**src/rtl/key_click_decoder.sv**
```systemverilog
// Groups debounced key presses into bursts and reports the burst size as a one-cycle event.
// Optional KEY_CLICK_STAT_EN adds a free-running 16-bit count of all accepted presses.
module key_click_decoder #(
  parameter logic [23:0] GAP_MAX    = 24'd12_499_999,
  parameter logic [2:0]  MAX_CLICKS = 3'd3
) (
  input  logic        sys_clk,
  input  logic        sys_rst,
  input  logic        key_flag,
  output logic        click_valid,
  output logic [2:0]  click_num,
  output logic        busy
`ifdef KEY_CLICK_STAT_EN
  ,
  output logic [15:0] total_clicks
`endif
);

  typedef enum logic {
    IDLE = 1'b0,
    WAIT = 1'b1
  } state_t;

  state_t      r_state;
  state_t      w_state_next;
  logic [23:0] r_gap_cnt;
  logic [23:0] w_gap_cnt_next;
  logic [2:0]  r_click_acc;
  logic [2:0]  w_click_acc_next;
  logic        r_click_valid;
  logic        w_click_valid_next;
  logic [2:0]  r_click_num;
  logic [2:0]  w_click_num_next;
  logic [3:0]  w_acc_inc;

  // Widened so the comparison against MAX_CLICKS cannot wrap.
  assign w_acc_inc = {1'b0, r_click_acc} + 4'd1;

  always_ff @(posedge sys_clk) begin
    if (sys_rst) begin
      r_state       <= IDLE;
      r_gap_cnt     <= '0;
      r_click_acc   <= '0;
      r_click_valid <= 1'b0;
      r_click_num   <= '0;
    end else begin
      r_state       <= w_state_next;
      r_gap_cnt     <= w_gap_cnt_next;
      r_click_acc   <= w_click_acc_next;
      r_click_valid <= w_click_valid_next;
      r_click_num   <= w_click_num_next;
    end
  end

  always_comb begin
    w_state_next       = r_state;
    w_gap_cnt_next     = r_gap_cnt;
    w_click_acc_next   = r_click_acc;
    w_click_valid_next = 1'b0;
    w_click_num_next   = r_click_num;
    case (r_state)
      IDLE: begin
        if (key_flag) begin
          if (MAX_CLICKS == 3'd1) begin
            w_click_valid_next = 1'b1;
            w_click_num_next   = 3'd1;
          end else begin
            w_click_acc_next = 3'd1;
            w_gap_cnt_next   = '0;
            w_state_next     = WAIT;
          end
        end
      end
      WAIT: begin
        // A press always takes priority over an expiring gap window.
        if (key_flag) begin
          if (w_acc_inc < {1'b0, MAX_CLICKS}) begin
            w_click_acc_next = w_acc_inc[2:0];
            w_gap_cnt_next   = '0;
          end else begin
            w_click_valid_next = 1'b1;
            w_click_num_next   = MAX_CLICKS;
            w_click_acc_next   = '0;
            w_gap_cnt_next     = '0;
            w_state_next       = IDLE;
          end
        end else if (r_gap_cnt < GAP_MAX) begin
          w_gap_cnt_next = r_gap_cnt + 24'd1;
        end else begin
          w_click_valid_next = 1'b1;
          w_click_num_next   = r_click_acc;
          w_click_acc_next   = '0;
          w_gap_cnt_next     = '0;
          w_state_next       = IDLE;
        end
      end
      default: begin
        w_state_next     = IDLE;
        w_gap_cnt_next   = '0;
        w_click_acc_next = '0;
      end
    endcase
  end

  assign click_valid = r_click_valid;
  assign click_num   = r_click_num;
  assign busy        = (r_state == WAIT);

`ifdef KEY_CLICK_STAT_EN
  logic [15:0] r_total_clicks;

  always_ff @(posedge sys_clk) begin
    if (sys_rst) begin
      r_total_clicks <= '0;
    end else if (key_flag) begin
      r_total_clicks <= r_total_clicks + 16'd1;
    end
  end

  assign total_clicks = r_total_clicks;
`endif

endmodule

```
**config.mk**
```make
export PLATFORM = asap7
export DESIGN_NAME = key_click_decoder
export DESIGN_NICKNAME = d
export VERILOG_FILES = /design/src/rtl/key_click_decoder.sv
export SDC_FILE = /design/constraint.sdc
export NUM_CORES = 1
export LEC_CHECK = 0
export BUFFER_PORTS_ARGS = -buffer_cell BUFx2_ASAP7_75t_R
export CAP_MARGIN = 20
export CELL_PAD_IN_SITES_DETAIL_PLACEMENT = 0
export CELL_PAD_IN_SITES_GLOBAL_PLACEMENT = 1
export CORE_AREA = 3 3 9.3 12.6
export CORNER = WC
export DETAILED_ROUTE_END_ITERATION = 6
export DIE_AREA = 0 0 12.3 15.6
export HOLD_SLACK_MARGIN = 5.0
export PLACE_DENSITY_LB_ADDON = 0.15
export SLEW_MARGIN = 0
export SYNTH_ARGS = -nofsm -noshare
export SYNTH_HDL_FRONTEND = slang
export SYNTH_SLANG_ARGS = --single-unit
```
**constraint.sdc**
```tcl
# times in ps, capacitances in fF
create_clock -name sys_clk -period 1395 [get_ports sys_clk]
set_input_delay 279 -clock sys_clk [delete_from_list [all_inputs] [get_ports sys_clk]]
set_output_delay 279 -clock sys_clk [all_outputs]
set_load 0.5 [all_outputs]
```
## Yosys cells after proc, flatten, opt, wreduce, memory -nomap -nowiden

Cells that the tools add are included.

| storage, ports and cells | value |
|---|---|
| output and inout port bits | 5 |
| logic and storage cells | 37 |
| input bits | 3 |
| bits in registers | 32 |

| operators by class | value |
|---|---|
| add/sub/neg operators | 2 |
| muxes and demuxes | 20 |
| equality and inequality tests | 4 |
| order comparisons | 2 |
| reductions and logical operators | 3 |
| bitwise gates (word level) | 1 |

Operators with widths:

| kind | count |
|---|---|
| $mux W24 | 3 |
| $pmux W24 S2 | 1 |
| $add A24 B1 Y24 const B | 1 |
| $lt A24 B24 Y1 const B | 1 |
| $mux W3 | 7 |
| $mux W1 | 7 |
| $ne A2 B2 Y1 const B | 3 |
| $pmux W3 S2 | 1 |
| $add A3 B1 Y4 const B | 1 |
| $lt A4 B2 Y1 const B | 1 |
| $ne A3 B3 Y1 const B | 1 |
| $reduce_and A3 Y1 | 1 |
| $pmux W1 S2 | 1 |
| $reduce_and A2 Y1 | 1 |
| $reduce_or A2 Y1 | 1 |
| $not A1 Y1 | 1 |

## Longest topological paths before layout

| logic depth | value |
|---|---|
| depth in word-level cells | 5 |
| depth in mapped cells | 9 |
| mapped depth without buffers | 6 |

## Worst setup path after synthesis

No wires, ideal clock.

| path | value |
|---|---|
| kind | input -> register |
| start | in key_flag |
| end | reg r_gap_cnt[8] |
| required time | 1365.1 ps |
| stages | 8 |
| buffers on the path | 2 |
| path slack | 788.6 ps |
| arrival time | 576.6 ps |
| library setup time | 29.9 ps |
| cell sequence | INVx1 > OA21x2 > NAND3x1 > OR3x1 > BUFx2 > BUFx2 > OR3x1 > AOI21x1 |

| between the ends | value |
|---|---|
| cells in the longest elaborated chain, start to end | 2 |
| elaborated cells between the ends (all ways) | 3 |
| classes of those cells | 1 x eq/ne; 2 x mux |

RTL lines:

| item | line | RTL |
|---|---|---|
| start, declared | 9 | `input logic key_flag,` |
| $mux W24 | 76 | `if (key_flag) begin` |
| $pmux W24 S2 | 61 | `case (r_state)` |
| end signal, assigned | 48 | `r_gap_cnt <= w_gap_cnt_next;` |
| end, declared | 26 | `logic [23:0] r_gap_cnt;` |

Parallel ways exist; a longest one is shown, timed or not.
A chain may end at the register's enable or synchronous reset.

## Worst setup path after layout

| path | value |
|---|---|
| start | in key_flag |
| end | reg r_gap_cnt[19] |

Same word-level chain as after synthesis.

==> flow_summary.ini <==
[timing]
rsz0062_at_grt = false
hold-worst-slack_ps = 88.3
layout_setup_ws_ps = 762
fin_tns_setup_ps = 0
relSlewSlack = 0.312
finalCritPeriodShare = 0.454
finalCriticalPeriod_ps = 633
skew_ps = 7.60
max_freq_mhz = 1580
hold_viol = 0
maxSlewViolCount = 0
worst_pin_slew_ps = 220
finalSetupViolCount = 0

[synth]
ys_types = 33
synth_area_sq_um = 28.4
synth-async-reset-ratio = 0
synth-seq-cells = 31
synth_most_common_cell = DFFHQNx1
ys_top_cells_by_count = DFFHQNx1 (31), OR3x1 (23), INVx1 (22)
yosys.area.top_type = DFFHQNx1
synth_top_area_share = 0.318
synth_fp_nets = 238
synth-seq-area-share = 0.318
netlist_instances = 235
syn_area_per_cell_sq_um = 0.121
ys_warn_count = 1
ys.flop_type = DFFHQNx1
yosys-top-cells-area = DFFHQNx1 (32%), OR3x1 (7.1%), NOR2x1 (5.5%)

[worst_hold_path]
holdCritStartpoint = click_num[2]$_SDFFE_PP0P_
min_to = click_num[2]$_SDFFE_PP0P_
hold_path.class = reg -> reg
holdPathStages = 2

[place]
place_ws_ps = 679
dp_hpwl_um = 394
dp_cells = 292
gp_congestion = 0.503
portBuffers = 7

[global_routing]
grt_pass1_vias = 1932
grt_pass1_wl_um = 904
grt_max_degree = 24
globalRouteTotalUtil = 0.0353
overflow = 0

[detailed_routing]
vias = 2030
dr.pass1.iters = 2
drt-initial-drc-count = 58
m4WireLength_um = 28
dr.max_layer_used = M5
ant_nets = 0
dr_wl_m3_um = 308
vias_per_cell = 6.77
routed_wl_um = 551
m2_length_um = 202
wl_per_cell_um = 1.84
drc = 0

[floorplan]
die_area_sq_um = 192
core_area_sq_um = 57.5
fp.dieW_um = 12.3
start_util = 0.494
pin_count = 8
die_h_um = 15.6
rows = 34

[run]
drv_cap = 0

[worst_setup_path]
critical_path.most_common_cell = NAND3x1
cpMaxStageDelayCell = OR3x1
worstRegToRegCells = 6
crit_buf_inv = 2
rr_startpoint = r_gap_cnt[6]$_SDFFE_PP0P_
end_kind = flop
critPathLaunchType = input pin
timing.rr.end = r_gap_cnt[19]$_SDFFE_PP0P_
regToRegSetupSlack_ps = 844
cp.arrival_ps = 686
critPathRequiredTime_ps = 1448
max_stage_delay_ps = 121
crit_fanout = 18
cp_top_family = simple AND/OR/NAND/NOR gates
path_class = in -> reg
crit_chain = BUFx2 > INVx1 > OA21x2 > NAND3x1 > OR3x1 > OR5x1 > NAND3x1

[clock_tree]
clock_sinks = 31
clock-root-buffer = BUFx2
htreeDepth = 2
clockBufferDepth = 2
worstSkewPairLatency_ps = 78
clk_pin_slew_ps = 50
cts_resized = 0
cts_hold_buffers = 0
cts_tree = done
postCtsSetupBuffers = 0
numCtsBuffers = 5

[layout]
areaGrowthSynthToFinish_pct = 5.65
num_antenna_cells = 0
drive_gt1_frac = 0.241
layout.cells.non_filler = 300
fillCellCount = 316
nNetsFinal = 234
utilization = 0.522

[power_and_ir_drop]
ir_worst_vdd_mv = 0.415
leakagePower_nw = 344
powerDensity_nw_per_um2 = 1290

[run_status]
status = complete, no violations
-- per-stage QoR --
stage               power [mW]  area [sq um]
finish                  0.0387          30.0
global route            0.0394          30.0
CTS                     0.0386          30.0
detailed placement      0.0254          29.2
global placement        0.0254          29.2
floorplan               0.0251          28.4
-- layout make-up --
class / count / area, sq um / share of cell area
clock inverters: 1 / 0.0729 / 0.00243
multi-input cells: 164 / 16.8 / 0.558
well taps: 68 / 1.98 / 0.0661
clock buffers: 7 / 0.685 / 0.0228
inverters: 22 / 0.962 / 0.0321
flip-flops and latches: 31 / 9.04 / 0.301
repair buffers: 7 / 0.510 / 0.0170
-- tightest hold or removal path, delay by kind of cell, from the launching register on --
kind,cells,cell delay [ps]
AND/OR/NAND/NOR,1,23
flip-flops,1,79
buffers and inverters,1,15
-- registers in the layout, indices dropped and copies added, names as in the netlist --
name and count:
click_num 3, busy 1, click_valid 1, r_gap_cnt 24, r_click_acc 2
-- how the worst max path moves through the flow --
stage | endpoint | cells after the start | start
after floorplan | r_gap_cnt[8]$_SDFFE_PP0P_ | 8 | key_flag
after global placement | r_gap_cnt[19]$_SDFFE_PP0P_ | 7 | key_flag
after detailed placement | r_gap_cnt[19]$_SDFFE_PP0P_ | 7 | key_flag
after CTS | r_gap_cnt[19]$_SDFFE_PP0P_ | 7 | key_flag
after global routing | r_gap_cnt[19]$_SDFFE_PP0P_ | 7 | key_flag
final | r_gap_cnt[19]$_SDFFE_PP0P_ | 7 | key_flag
-- layer usage --
layer  track usage  up-vias
M1               -      827
M3          0.0817       78
M5          0.0106        0
M4         0.00999       11
M7               0        -
M6               0        0
M2          0.0663     1114
-- logic make-up (layout without fill, tap and decap cells) --
logic type,after synthesis,after routing,synth area share
flops,31,31,0.318
buf+inv,40,37,0.0919
simple gates,108,108,0.363
compound gates,56,56,0.226
-- placed cells by master (no fill, tap or decap), types with 7 or more instances in the layout --
master / synthesis / layout
AO21x1: 17 / 17
OR4x1: 10 / 10
OR3x1: 23 / 23
BUFx2: 11 / 12
INVx1: 22 / 22
AND2x2: 10 / 10
DFFHQNx1: 31 / 31
OA21x2: 7 / 7
OR2x2: 9 / 9
AOI21x1: 10 / 10
NAND2x1: 8 / 8
AND3x1: 11 / 11
NOR2x1: 18 / 18
-- report_power, final --
| group | switching (mW) | internal [mW] |
|---|---|---|
| logic | 0.00209 | 0.000964 |
| clock network | 0.00771 | 0.00647 |
| registers | 0.000278 | 0.0208 |
Power figures use the tool's default switching activity.
